$ cat src/rtl/mram_access_sequencer.sv
// rtl/mram_access_sequencer.sv - word read/write sequencer in front of the MRAM SPI shift engine
// Builds WREN/WRITE/READ frames, runs the engine start/ready handshake and guards each frame with a watchdog.
module mram_access_sequencer #(
    parameter int          ADDR_W   = 16,
    parameter int          DATA_W   = 64,
    parameter int          FRAME_W  = 88,
    parameter int          TIMEOUT  = 4096,
    parameter logic [7:0]  OP_WREN  = 8'h06,
    parameter logic [7:0]  OP_WRITE = 8'h02,
    parameter logic [7:0]  OP_READ  = 8'h03
) (
    input  logic               clk_i,
    input  logic               rst_ni,
    input  logic               req_valid_i,
    output logic               req_ready_o,
    input  logic               req_write_i,
    input  logic [ADDR_W-1:0]  req_addr_i,
    input  logic [DATA_W-1:0]  req_wdata_i,
    output logic               rsp_valid_o,
    output logic               rsp_error_o,
    output logic [DATA_W-1:0]  rsp_rdata_o,
    output logic [7:0]         err_count_o,
    output logic               spi_start_o,
    input  logic               spi_ready_i,
    output logic [7:0]         spi_num_of_bits_o,
    output logic [FRAME_W-1:0] spi_data_to_send_o,
    input  logic [FRAME_W-1:0] spi_data_received_i
);

    typedef enum logic [2:0] {
        S_IDLE,
        S_SETUP_WREN,
        S_SETUP_CMD,
        S_ISSUE,
        S_BUSY,
        S_RESP
    } state_t;

    localparam logic [12:0] WDOG_LAST = 13'(TIMEOUT - 1);

    state_t              state_q;
    logic                write_q;
    logic                phase_q;
    logic                armed_q;
    logic [12:0]         wdog_q;
    logic [ADDR_W-1:0]   addr_q;
    logic [DATA_W-1:0]   wdata_q;
    logic                rsp_valid_q;
    logic                rsp_error_q;
    logic [DATA_W-1:0]   rsp_rdata_q;
    logic [7:0]          err_count_q;
    logic                spi_start_q;
    logic [7:0]          nbits_q;
    logic [FRAME_W-1:0]  frame_q;
    logic                unused_rx;

    assign req_ready_o        = (state_q == S_IDLE);
    assign rsp_valid_o        = rsp_valid_q;
    assign rsp_error_o        = rsp_error_q;
    assign rsp_rdata_o        = rsp_rdata_q;
    assign err_count_o        = err_count_q;
    assign spi_start_o        = spi_start_q;
    assign spi_num_of_bits_o  = nbits_q;
    assign spi_data_to_send_o = frame_q;
    assign unused_rx          = ^spi_data_received_i[FRAME_W-1:DATA_W];

    always_ff @(posedge clk_i or negedge rst_ni) begin
        if (!rst_ni) begin
            state_q     <= S_IDLE;
            write_q     <= 1'b0;
            phase_q     <= 1'b0;
            armed_q     <= 1'b0;
            wdog_q      <= '0;
            addr_q      <= '0;
            wdata_q     <= '0;
            rsp_valid_q <= 1'b0;
            rsp_error_q <= 1'b0;
            rsp_rdata_q <= '0;
            err_count_q <= '0;
            spi_start_q <= 1'b0;
            nbits_q     <= '0;
            frame_q     <= '0;
        end else begin
            rsp_valid_q <= 1'b0;
            rsp_error_q <= 1'b0;
            case (state_q)
                S_IDLE: begin
                    if (req_valid_i) begin
                        write_q <= req_write_i;
                        addr_q  <= req_addr_i;
                        wdata_q <= req_wdata_i;
                        phase_q <= req_write_i;
                        // Frame is loaded a cycle ahead of spi_start so the engine sees it settled.
                        if (req_write_i) begin
                            frame_q <= {{(FRAME_W-8){1'b0}}, OP_WREN};
                            nbits_q <= 8'd8;
                            state_q <= S_SETUP_WREN;
                        end else begin
                            frame_q <= {OP_READ, req_addr_i, {DATA_W{1'b0}}};
                            nbits_q <= 8'(FRAME_W);
                            state_q <= S_SETUP_CMD;
                        end
                    end
                end
                S_SETUP_WREN, S_SETUP_CMD: begin
                    spi_start_q <= 1'b1;
                    wdog_q      <= '0;
                    armed_q     <= spi_ready_i;
                    state_q     <= S_ISSUE;
                end
                S_ISSUE, S_BUSY: begin
                    if (wdog_q == WDOG_LAST) begin
                        spi_start_q <= 1'b0;
                        rsp_valid_q <= 1'b1;
                        rsp_error_q <= 1'b1;
                        if (err_count_q != 8'hFF) begin
                            err_count_q <= err_count_q + 8'd1;
                        end
                        state_q <= S_IDLE;
                    end else begin
                        wdog_q <= wdog_q + 13'd1;
                        if (state_q == S_ISSUE) begin
                            // A low ready only counts as acceptance once the engine was seen idle.
                            if (spi_ready_i) begin
                                armed_q <= 1'b1;
                            end else if (armed_q) begin
                                spi_start_q <= 1'b0;
                                state_q     <= S_BUSY;
                            end
                        end else if (spi_ready_i) begin
                            if (phase_q) begin
                                phase_q <= 1'b0;
                                frame_q <= {OP_WRITE, addr_q, wdata_q};
                                nbits_q <= 8'(FRAME_W);
                                state_q <= S_SETUP_CMD;
                            end else begin
                                if (!write_q) begin
                                    rsp_rdata_q <= spi_data_received_i[DATA_W-1:0];
                                end
                                rsp_valid_q <= 1'b1;
                                state_q     <= S_RESP;
                            end
                        end
                    end
                end
                S_RESP: begin
                    state_q <= S_IDLE;
                end
                default: begin
                    state_q <= S_IDLE;
                end
            endcase
        end
    end

endmodule
$ cat config.mk
export PLATFORM = asap7
export DESIGN_NAME = mram_access_sequencer
export DESIGN_NICKNAME = d
export VERILOG_FILES = /design/src/rtl/mram_access_sequencer.sv
export SDC_FILE = /design/constraint.sdc
export NUM_CORES = 1
export LEC_CHECK = 0
export BUFFER_PORTS_ARGS = -buffer_cell BUFx2_ASAP7_75t_R
export CAP_MARGIN = 20
export CELL_PAD_IN_SITES_DETAIL_PLACEMENT = 2
export CELL_PAD_IN_SITES_GLOBAL_PLACEMENT = 2
export CORE_ASPECT_RATIO = 1.1
export CORE_MARGIN = 0.75
export CORE_UTILIZATION = 37
export CORNER = TC
export CTS_BUF_LIST = BUFx2_ASAP7_75t_R BUFx4_ASAP7_75t_R BUFx8_ASAP7_75t_R
export DETAILED_ROUTE_END_ITERATION = 10
export GPL_TIMING_DRIVEN = 1
export PLACE_DENSITY_LB_ADDON = 0.3
export SYNTH_ARGS = -nofsm -noshare
export SYNTH_HDL_FRONTEND = slang
export SYNTH_SLANG_ARGS = --single-unit
$ cat constraint.sdc
# times in ps, capacitances in fF
create_clock -name clk_i -period 390 [get_ports clk_i]
set_input_delay 39 -clock clk_i [delete_from_list [all_inputs] [get_ports clk_i]]
set_output_delay 39 -clock clk_i [all_outputs]
set_load 2 [all_outputs]
### Word level (Yosys, flattened, before mapping)

Index checks and enable logic that the tools add are counted.

* register bits after elaboration: 270
* latch bits: 0
* RAM bits: 0
* bits in read-only memories: 0
* output and inout port bits: 172
* memories: 0

* add/subtract/negate cells: 2
* multipliers: 0
* divide/modulo/power cells: 0
* $lt $le $gt $ge: 0
* equality and inequality tests: 18
* shift operators: 0
* multiplexer cells: 46
* bitwise gates (word level): 4
* reductions and logical operators: 14

Operator list (number)
* 88-bit 2-to-1 mux: 5
* 88-bit case mux with 2 select lines: 1
* 82-bit 2-to-1 mux: 1
* 8-bit 2-to-1 mux: 5
* 13-bit case mux with 2 select lines: 1
* 3-bit 2-to-1 mux: 7
* 1-bit 2-to-1 mux: 18
* 8-bit case mux with 2 select lines: 1
* 13-bit by 1-bit adder with 13-bit output (second input constant): 1
* 13-bit by 12-bit == test with 1-bit output (second input constant): 1
* 13-bit 2-to-1 mux: 1
* 2-bit != test (second input constant): 6
* 4-bit != test (second input constant): 3
* 4-bit AND reduction: 3
* 6-bit AND reduction: 2
* 3-bit != test (second input constant): 3
* 3-bit case mux with 3 select lines: 1
* 8-bit by 1-bit adder with 8-bit output (second input constant): 1
* 8-bit != test (second input constant): 1
* 7-bit 2-to-1 mux: 1
* 3-bit by 2-bit == test with 1-bit output (second input constant): 2
* 1-bit case mux with 2 select lines: 3
* 5-bit AND reduction: 1
* 1-bit NOT: 4
* other kinds (8): 11

### Depth between registers and ports, before layout

Gate-level depths: netlist of the first run.

* word-level depth: 5
* depth in mapped cells: 9
* mapped depth without buffers: 5

### Least setup slack after synthesis of the first run

Ideal clock, no wire load.

* path kind: reg2reg
* start point: reg wdog_q[0]
* end point: reg frame_q[40] (netlist: spi_data_to_send_o[40])
* library setup time: 27.6 ps
* arrival: 285.4 ps
* setup slack: 77.0 ps
* stages on the path, launching flop included: 8
* buffers on the path: 2
* clock period less this slack: 313.0 ps
* path through: DFFASRHQNx1 -> OR4x2 -> NOR2x2 -> AOI221x1 -> OA21x2 -> BUFx12f -> BUFx12f -> OAI22x1

* word-level cells in the longest chain between the ends: 3

Ends and longest elaborated chain
* from (decl): RTL line 45 `logic [12:0] wdog_q;`
* from (signal assigned): RTL line 121 `wdog_q <= wdog_q + 13'd1;`
* 13-bit by 12-bit == test with 1-bit output: RTL line 112 `if (wdog_q == WDOG_LAST) begin`
* 2-bit != test (no line)
* 6-bit AND reduction (no line)
* to (signal assigned): RTL line 95 `frame_q <= {{(FRAME_W-8){1'b0}}, OP_WREN};`
* to (signal assigned): RTL line 99 `frame_q <= {OP_READ, req_addr_i, {DATA_W{1'b0}}};`
* to (signal assigned): RTL line 133 `frame_q <= {OP_WRITE, addr_q, wdata_q};`
* to (decl): RTL line 54 `logic [FRAME_W-1:0] frame_q;`

Every way passes these cells.
A chain may end at the register's enable or synchronous reset.

### Worst setup path in the final report of the first run

* start point: reg wdog_q[8]
* end point: reg rsp_rdata_q[15] (netlist: rsp_rdata_o[15])

* word-level cells in the longest chain between the ends: 3

Ends and longest elaborated chain
* 13-bit by 12-bit == test with 1-bit output: RTL line 112
* 1-bit NOT (no line)
* 6-bit AND reduction (no line)
* to (signal assigned): RTL line 138 `rsp_rdata_q <= spi_data_received_i[DATA_W-1:0];`
* to (decl): RTL line 50 `logic [DATA_W-1:0] rsp_rdata_q;`

Every way passes these cells.

==> results.md, run 1 <==
* Gpl congestion at 0.544
* Commonest non-fill, non-tap cell in the layout: BUFx2
* Port bufs at 309
* Reg2reg end: rsp_rdata_o[15]$_DFFE_PN0P_
* M3 WL post-DR at about 2.7 mm
* Post-Synthesis Cells at between 1,000 and 1,500
* Final wirelength at 5.34 mm
* Core area at 450 sq um
* Min-delay worst type: primary input to asynchronous set/reset pin
* Reg2Reg Depth at 6
* Hold Vio Cnt, Final at 0
* Pwr Density at around 15,000 nW/um^2
* Share of cells above drive strength 1 at between 30% and 40%
* M2 wire length at between 1.5 and 2 mm
* Largest net degree at the start of global routing at 89
* # IOs at ~350
* Crit path launch type: flip-flop
* R2R setup slack at -6 ps
* Die boundary width at ~22 um
* DRC Markers at 0
* Final setup viols at 7
* Sequential share of the synthesized area at 58.0%
* YS warnings at 1
* Crit-path cells: OR3x1 -> OR3x1 -> OA211x2 -> BUFx10 -> NOR2x1 -> AO21x1
* RSZ-0062 raised after global routing: no
* Area growth syn-to-layout at 37.3%
* Async set-reset flop share out of synthesis at between 90% and 100%
* Clock root buffer: BUFx8
* CTS tree: built
* Failing checks: setup timing
* Slew Viols, Final at 0
* Peak VDD IR at about 4.6 mV
* Power consumption at 3.54 mW
* Worst-margin pin slew at between 200 and 300 ps
* Longest Clk Path Bufs at 3
* WL M4 at about 500 um
* Setup slack after layout at -5.79 ps
* Slowest-stage cell, CP: DFFASRHQNx1
* Commonest non-fill, non-tap cells in the layout: 613 x BUFx2, 257 x DFFASRHQNx1, 257 x TIEHIx1, 187 x INVx1
* Top delay family on crit path: simple AND/OR/NAND/NOR gates
* Crit Path Class: flip-flop to flip-flop
* Tcrit/Tclk final at 101%
* Final Non-Filler Cells at approximately 2,100
* Die area at about 520 sq um
* 1st-iter DRT viols at 336
* Post-DP HPWL at around 2.9 mm
* Worst Path Required at between 400 and 500 ps
* Kind of capture point of the worst setup path: flip-flop
* Floorplan row count at between 80 and 90
* Worst path bufs/invs at 1
* Netlist Area Pre-Place at 168 sq um
* First-pass DRT Iterations at 4
* Max Cap Viol at 0
* Die H at roughly 24 um
* Worst-Skew Late Latency at approximately 81 ps
* Yosys reg bits at ~260
* Max frequency at approximately 2.5 GHz
* Fin Clk Skew at approximately 5.7 ps
* N_diodes at 0
* Final #Nets at between 2,000 and 2,500
* Relative slew slack at a little over a tenth
* CP Launch Point: wdog_q[8]$_DFFE_PN0P_
* R2R Path Start: wdog_q[8]$_DFFE_PN0P_
* Routed vias/inst at approximately 6.7
* Vias in the first global route at approximately 14,000
* Post-layout minimum cycle time at approximately 400 ps
* First-pass GRT wire length at 8.11 mm
* H-tree Lvls at 2
* Starting Density at 37.4%
* Fill count at 3,058
* Netlist cell types at 39
* Leakage power at about 150 nW
* CTS Buf Count at 34
* Routed len/inst at between 2 and 3 um
* Clock-pin slew on the worst setup and hold paths at between 15 and 20 ps
* Cell repeated most along the worst path: OR3x1
* Outcome: finished, violations left
* Dominant synthesized flop cell: DFFASRHQNx1
* CP peak stage delay at 73 ps
* Crit Path Max Fanout at 88
* Max Used Layer: M5
* Sink Count at ~260
* DRT antenna net count at 0
* CTS resizes at 0
* Vias after detailed routing at ~14,000
* CP Data Arrival Time at about 460 ps
* GRT Util Overall at about an eighth
* Gr ovfl total at 0
* Avg Inst Size Synth at roughly 0.16 sq um
* Placed Cells at approximately 1,700
[logic make-up (layout without fill, tap and decap cells)]
kind of cell,count (synthesis),in the layout,share of synthesized area (%)
AO/OA/AOI/OAI,293,293,19.4
buffers and inverters,265,863,9.65
flip-flops,257,257,58.0
AND/OR/NAND/NOR,221,221,12.0
XOR/XNOR,10,10,0.954
other,2,268,0.0520
[final cells by class]
cell class	instances	area, sq um	share of cell area, %
Tie cell	268	11.7	5.08
Inverter	187	8.18	3.55
Tap cell	164	4.78	2.07
Clock buffer	50	7.52	3.26
Clock inverter	3	0.190	0.0822
Sequential cell	257	97.4	42.2
Timing Repair Buffer	623	46.5	20.2
Multi-Input combinational cell	524	54.4	23.6
[synthesized netlist by cell type, types with 7 or more instances]
library cell    n  area, sq um
BUFx2          43         3.13
OA21x2         16         1.63
BUFx3          16         1.40
BUFx4f          7        0.816
OR3x1           7        0.612
AND2x2         10        0.875
AOI22x1        21         3.06
OR4x1          20         2.04
AND3x1          7        0.612
INVx1         187         8.18
AO21x1        149         13.0
BUFx12f         8         2.10
DFFASRHQNx1   257         97.4
NOR2x1        149         13.0
OAI22x1        63         9.19
OA211x2        23         2.68
NAND2x1        14         1.22
XNOR2x2         8         1.28
[registers in the layout, summed over array words and instances, names as in the netlist]
register,flops
addr_q,16
armed_q,1
err_count_o,8
phase_q,1
rsp_error_o,1
rsp_rdata_o,64
rsp_valid_o,1
spi_data_to_send_o,81
spi_num_of_bits_o,2
spi_start_o,1
state_q,3
wdata_q,64
wdog_q,13
write_q,1
[how the worst max path moves through the flow]
| stage | cells after the start | slack, ps | endpoint |
|---|---|---|---|
| 3_5_place_dp | 5 | 39 | spi_data_to_send_o[27]$_DFFE_PN0P_ |
| 2_1_floorplan | 7 | 77 | spi_data_to_send_o[40]$_DFFE_PN0P_ |
| 6_report | 6 | -6 | rsp_rdata_o[15]$_DFFE_PN0P_ |
| 3_3_place_gp | 5 | 44 | spi_data_to_send_o[27]$_DFFE_PN0P_ |
| 5_1_grt | 6 | 5 | spi_data_to_send_o[28]$_DFFE_PN0P_ |
| 4_1_cts | 5 | 33 | spi_data_to_send_o[27]$_DFFE_PN0P_ |
[per-layer routing]
metal | GRT usage, % | vias up
M7 | 0 | -
M6 | 0 | 0
M5 | 2.47 | 0
M4 | 3.55 | 195
M3 | 26.4 | 924
M2 | 27.3 | 7916
M1 | - | 4813
[stage by stage]
step / utilization (%) / setup slack (ps) / area (sq um) / hold slack, ps / setup TNS (ps)
after floorplan: - / 77.0 / 180 / 17.8 / 0
after global placement: 44.8 / 43.6 / 201 / 56.1 / 0
after detailed placement: 44.8 / 38.6 / 201 / 56.1 / 0
after CTS: 51.3 / 33.4 / 231 / 2.10 / 0
after global routing: 51.3 / 5.46 / 231 / 1.82 / 0
final: 51.3 / -5.79 / 231 / 4.04 / -25.2
[worst register-to-register path, stage by stage, from the launching register on]
cell and delay (ps):
DFFASRHQNx1 73, OR3x1 54, OR3x1 41, OA211x2 41, BUFx10 34, NOR2x1 109
AO21x1 25
[what timing repair did]
item	4_1_cts	5_1_grt
endpoints found under the setup margin	0	17
endpoints found under the hold margin	252	0
setup buffers	0	2
hold buffers	293	0
[power by group]
part / internal (mW) / switching [mW]
sequential: 1.17 / 0.264
combinational: 0.678 / 0.791
clock: 0.361 / 0.280
total: 2.21 / 1.34
(Power assumes the default switching activity.)
==> run 2, diff against run 1 <==
==> constraint.sdc (replaced) <==
# times in ps, capacitances in fF
create_clock -name clk_i -period 400 [get_ports clk_i]
set_input_delay 40 -clock clk_i [delete_from_list [all_inputs] [get_ports clk_i]]
set_output_delay 40 -clock clk_i [all_outputs]
set_load 2 [all_outputs]
==> results.md, run 2 (synthesis results as in run 1) <==
* Max Used Layer: M5
* Floorplan row count at 82
* RSZ-0062 raised after global routing: no
* Final wirelength at ~5.3 mm
* First-pass GRT wire length at 8.09 mm
* Die H at 23.9 um
* Post-layout minimum cycle time at around 370 ps
* Worst-Skew Late Latency at between 80 and 90 ps
* Final Non-Filler Cells at ~2,100
* Port bufs at ~310
* Slew Viols, Final at 0
* Hold Vio Cnt, Final at 0
* Gr ovfl total at 0
* Fill count at ~3,100
* Final setup viols at 0
* Clock root buffer: BUFx8
* Sink Count at between 200 and 300
* Hold-fix buffers, CTS at just under 300
* Largest net degree at the start of global routing at between 100 and 150
* H-tree Lvls at 1
* Pwr Density at ~15,000 nW/um^2
* CTS resizes at 0
* Starting Density at a little under two fifths
* Post-DP Area at a little over 200 sq um
* Clock network fraction of design power at about 17%
* Routed vias/inst at between 6 and 7
* Internal power at approximately 2.1 mW
* Longest Clk Path Bufs at 3
* CTS tree: built
* Fin Setup TNS at 0 ps
* Vias in the first global route at roughly 14,000
* Crit path launch type: flip-flop
* Min-delay worst type: primary input to asynchronous set/reset pin
* 1st-iter DRT viols at between 300 and 400
* Commonest non-fill, non-tap cell in the layout: BUFx2
* Worst Path Required at ~470 ps
* Clock-pin slew on the worst setup and hold paths at ~15 ps
* Setup bufs post-CTS at 0
* Worst-margin pin slew at slightly below 300 ps
* N_diodes at 0
* GRT Util Overall at approximately an eighth
* Leakage power at about 150 nW
* Finished Cell Area at 230 sq um
* Combinational share of power at a little over two fifths
* Max frequency at approximately 2.7 GHz
* Crit Path Max Fanout at a little under 70
* Post-DP HPWL at between 2 and 3 mm
* Outcome: finished clean
* WL M4 at approximately 500 um
* Area growth syn-to-layout at 36.9%
* # IOs at ~350
* Final #Nets at around 2,100
* Routed len/inst at roughly 2.6 um
* Vias after detailed routing at 13,800
* Placed Cells at about 1,700
* Max Cap Viol at 0
* M3 WL post-DR at ~2.7 mm
* Share of cells above drive strength 1 at approximately 39%
* Relative slew slack at just under 9%
* Die area at 521 sq um
* Tcrit/Tclk final at just over 90%
* P_sw at 1.30 mW
* Crit Path Class: flip-flop to flip-flop
* Die boundary width at about 22 um
* Hold Slack at ~6.3 ps
* Peak VDD IR at 4.77 mV
* Commonest non-fill, non-tap cells in the layout: 618 x BUFx2, 257 x DFFASRHQNx1, 257 x TIEHIx1, 187 x INVx1
* M2 wire length at around 1.9 mm
* Power consumption at between 3 and 4 mW
* Fin Clk Skew at ~5.4 ps
* Gpl congestion at approximately 0.54
* Net Sw Frac at roughly two fifths
* CP Data Arrival Time at 436 ps
* First-pass DRT Iterations at 4
* Core area at between 400 and 500 sq um
* Seq pwr share at between 40% and 50%
* DRT antenna net count at 0
* Largest register FFs at 81
* Reg2Reg Depth at 6
* CTS Buf Count at 31
* Kind of capture point of the worst setup path: flip-flop
* DRC Markers at 0
run 2: cell count changes in the layout (fill, tap and decap cells not counted), sizes merged:
cell	before	now
INV	190	189
run 2: worst paths after layout:
path / start / endpoint / slack, ps
worst max-delay path: wdog_q[1]$_DFFE_PN0P_ / rsp_rdata_o[60]$_DFFE_PN0P_ / 29
worst min-delay path: rst_ni / rsp_rdata_o[49]$_DFFE_PN0P_ / 6
worst max register to register: wdog_q[1]$_DFFE_PN0P_ / rsp_rdata_o[60]$_DFFE_PN0P_ / 29
worst min register to register: wdata_q[39]$_DFFE_PN0P_ / spi_data_to_send_o[39]$_DFFE_PN0P_ / 56
max in group asynchronous: rst_ni / wdata_q[3]$_DFFE_PN0P_ / 210
min in group clk_i: spi_data_received_i[60] / rsp_rdata_o[60]$_DFFE_PN0P_ / 7
run 2: final cells by class:
cell class                 instances  area, sq um  area share, %
sequential                       257         97.4           42.4
multi-input combinational        524         54.4           23.6
timing repair buffer             626         46.8           20.3
tie                              268         11.7           5.10
inverter                         187         8.18           3.56
clock buffer                      47         6.69           2.91
tap                              164         4.78           2.08
clock inverter                     2        0.117         0.0507
run 2: per-stage QoR:
step	util [%]	setup slack, ps
2_1_floorplan	-	87.0
3_3_place_gp	44.9	45.0
3_5_place_dp	44.9	40.8
4_1_cts	51.2	37.2
5_1_grt	51.2	19.0
6_report	51.2	29.0
run 2: critical path, cell delays in order, from the launching register on:
cell and delay (ps):
DFFASRHQNx1 72, OR4x2 61, OR2x2 32, OA211x2 40
BUFx6f 36, NAND2x1 35, OA21x2 27
run 2: metal layers:
| layer | track usage (%) | vias to the layer above |
|---|---|---|
| M6 | 0 | 0 |
| M1 | - | 4812 |
| M2 | 27.4 | 7854 |
| M4 | 3.10 | 191 |
| M3 | 26.6 | 904 |
| M5 | 2.43 | 0 |
| M7 | 0 | - |
run 2: power groups by stage:
stage	Clock (mW)	Sequential [mW]	Combinational, mW
2_1_floorplan	0	1.37	1.08
3_3_place_gp	0	1.39	1.33
3_5_place_dp	0	1.40	1.35
4_1_cts	0.579	1.39	1.40
5_1_grt	0.607	1.42	1.51
6_report	0.575	1.40	1.44
==> run 3, diff against run 2 <==
--- a/config.mk
+++ b/config.mk
@@ -5,6 +5,7 @@
 export SDC_FILE = /design/constraint.sdc
 export NUM_CORES = 1
 export LEC_CHECK = 0
+export ABC_AREA = 1
 export BUFFER_PORTS_ARGS = -buffer_cell BUFx2_ASAP7_75t_R
 export CAP_MARGIN = 20
 export CELL_PAD_IN_SITES_DETAIL_PLACEMENT = 2
==> results.md, run 3 <==
* R2R setup slack at ~16 ps
* First-pass GRT wire length at ~8.4 mm
* Routed vias/inst at 6.47
* Area growth syn-to-layout at 31.1%
* Leakage power at roughly 170 nW
* Crit Path Max Fanout at 108
* Worst Setup EP: spi_data_to_send_o[1]$_DFFE_PN0P_
* Vias in the first global route at 14,900
* Share of cells above drive strength 1 at about a third
* Worst path bufs/invs at 2
* Largest register FFs at between 80 and 90
* Gpl congestion at 0.546
* Synth area leaders: DFFASRHQNx1 50%, NOR2x1 11%, AO21x1 6.8%
* Vias after detailed routing at 14,800
* Longest Clk Path Bufs at 3
* Post-Synthesis Cells at ~1,300
* Share of the synthesized area in the top cell type at about 50%
* N_diodes at 0
* CTS Buf Count at 34
* Max frequency at 2.60 GHz
* Commonest non-fill, non-tap cell in the layout: BUFx2
* Yosys top cell by area: DFFASRHQNx1
* Routed len/inst at between 2 and 2.5 um
* Relative slew slack at under 10%
* Async set-reset flop share out of synthesis at between 90% and 100%
* Die area at between 500 and 600 sq um
* CP Data Arrival Time at roughly 460 ps
* H-tree Lvls at 2
* 1st-iter DRT viols at approximately 290
* Avg Inst Size Synth at between 0.1 and 0.15 sq um
* Setup slack after layout at 15.6 ps
* Fin Clk Skew at about 5.5 ps
* Top-count cell post-synth: DFFASRHQNx1
* Outcome: finished clean
* Final wirelength at 5.45 mm
* WP depth at 8
* CP Launch Point: state_q[2]$_DFFE_PN0P_
* Netlist cell types at 29
* Dominant synthesized flop cell: DFFASRHQNx1
* Gr ovfl total at 0
* DRC Markers at 0
* Pwr Density at approximately 18,000 nW/um^2
* Crit Path Class: flip-flop to flip-flop
* Final setup viols at 0
* Die H at between 20 and 30 um
* Fill count at 3,443
* Reg2reg end: spi_data_to_send_o[1]$_DFFE_PN0P_
* Final #Nets at 2,265
* R2R Path Start: state_q[2]$_DFFE_PN0P_
* Most frequent cells after synthesis: 257 x DFFASRHQNx1, 240 x NOR2x1, 179 x INVx1
* Crit path launch type: flip-flop
* Hold Crit Depth at 4
* Clock root buffer: BUFx8
* Tcrit/Tclk final at between 90% and 100%
* Clock-pin slew on the worst setup and hold paths at between 15 and 20 ps
* CP peak stage delay at 66 ps
* # IOs at 345
* Peak VDD IR at ~8 mV
* Worst-Skew Late Latency at 83 ps
* Kind of capture point of the worst setup path: flip-flop
* Top delay family on crit path: simple AND/OR/NAND/NOR gates
* Slowest-stage cell, CP: DFFASRHQNx1
* Slew Viols, Final at 0
* Netlist Area Pre-Place at between 150 and 200 sq um
* CTS tree: built
* Sink Count at approximately 260
* Hold Vio Cnt, Final at 0
* Post-DP HPWL at 3.34 mm
* Post-layout minimum cycle time at 384 ps
* Worst-margin pin slew at approximately 310 ps
* Max Cap Viol at 0
* Final core occ at 49.2%
* Starting Density at between 30% and 40%
* Min-delay worst type: primary input to flip-flop
* GRT Util Overall at 11.0%
* Largest net degree at the start of global routing at 109
* Post-placement setup slack at between 30 and 40 ps
* YS warnings at 1
* Commonest non-fill, non-tap cells in the layout: 549 x BUFx2, 257 x DFFASRHQNx1, 257 x TIEHIx1, 240 x NOR2x1, 178 x INVx1
* Crit-path cells: INVx1 -> AND3x2 -> NOR2x2 -> BUFx24 -> NAND2x2 -> OAI21x1 -> NOR3x1 -> NOR2x1
* Core area at 520 sq um
* Sequential share of the synthesized area at between 50% and 60%
* Reg2Reg Depth at 8
* Yosys reg bits at around 260
* Port bufs at a little over 300
* Worst Path Required at 475 ps
* Die boundary width at around 23 um
* DRT antenna net count at 0
* Floorplan row count at between 80 and 90
* First-pass DRT Iterations at 4
-- run 3: cell types whose count changed after synthesis, moves of 21 or more --
| cell | delta |
|---|---|
| OAI22x1 | -54 |
| OA211x2 | -23 |
| NOR2x1 | +91 |
| OAI21x1 | +31 |
| NAND2x1 | +25 |
| AND3x1 | +62 |
| NOR3x1 | +80 |
| AOI22x1 | -21 |
| AOI21x1 | +88 |
-- run 3: layout make-up --
type	count	area, sq um	share of cell area, %
multi-input combinational	771	79.5	31.1
tap	176	5.13	2.01
clock buffer	59	9.20	3.60
inverter	182	8.11	3.17
timing repair buffer	578	44.3	17.4
tie	268	11.7	4.59
sequential	257	97.4	38.1
-- run 3: repair_timing --
| action | CTS | global route |
|---|---|---|
| setup endpoints to repair | 0 | 16 |
| endpoints found under the hold margin | 225 | 2 |
| gates resized for setup | 0 | 3 |
| setup buffers | 0 | 3 |
| hold buffers | 229 | 1 |
-- run 3: through the flow --
stage / hold WS [ps] / instance area, sq um / power (mW) / std cells / setup TNS, ps
floorplan: 18.8 / 206 / 3.32 / 1579 / 0
global placement: 56.2 / 229 / 3.68 / 1999 / 0
detailed placement: 56.6 / 229 / 3.71 / 1999 / 0
CTS: 0.320 / 255 / 4.47 / 2287 / 0
global route: 1.82 / 255 / 4.68 / 2291 / -0.558
finish: 7.29 / 255 / 4.49 / 2291 / 0
-- run 3: worst min path at each step --
stage,slack (ps),start,endpoint
final,7,spi_data_received_i[63],rsp_rdata_o[63]$_DFFE_PN0P_
after global routing,2,spi_data_received_i[42],rsp_rdata_o[42]$_DFFE_PN0P_
after CTS,0.3,rst_ni,err_count_o[5]$_DFFE_PN0P_
after detailed placement,57,spi_num_of_bits_o[3]$_DFFE_PN0P_,spi_num_of_bits_o[3]$_DFFE_PN0P_
after global placement,56,spi_num_of_bits_o[3]$_DFFE_PN0P_,spi_num_of_bits_o[3]$_DFFE_PN0P_
after floorplan,19,rst_ni,addr_q[0]$_DFFE_PN0P_
-- run 3: cells by family after synthesis --
group	after synthesis	synth area share, %
buffers and inverters	283	9.20
AO/OA/AOI/OAI	290	15.2
XOR/XNOR	16	1.32
other	2	0.0449
AND/OR/NAND/NOR	465	24.2
flip-flops	257	50.0
-- run 3: layer usage --
layer | track usage [%] | vias to the layer above | routed length (um)
M6 | 0 | 0 | 0
M7 | 0 | - | 0
M2 | 22.8 | 8316 | 1890
M5 | 2.55 | 0 | 211
M1 | - | 5420 | -
M4 | 3.06 | 241 | 442
M3 | 25.0 | 846 | 2910
-- run 3: worst reg2reg max path, stage by stage, from the launching register on --
cell and delay [ps]:
DFFASRHQNx1 66, INVx1 18, AND3x2 43, NOR2x2 23
BUFx24 37, NAND2x2 126, OAI21x1 23, NOR3x1 23
NOR2x1 18
-- run 3: report_power, final --
| group | switching [mW] | internal [mW] |
|---|---|---|
| Sequential | 0.187 | 1.22 |
| Clock | 0.283 | 0.430 |
| Combinational | 1.48 | 0.884 |
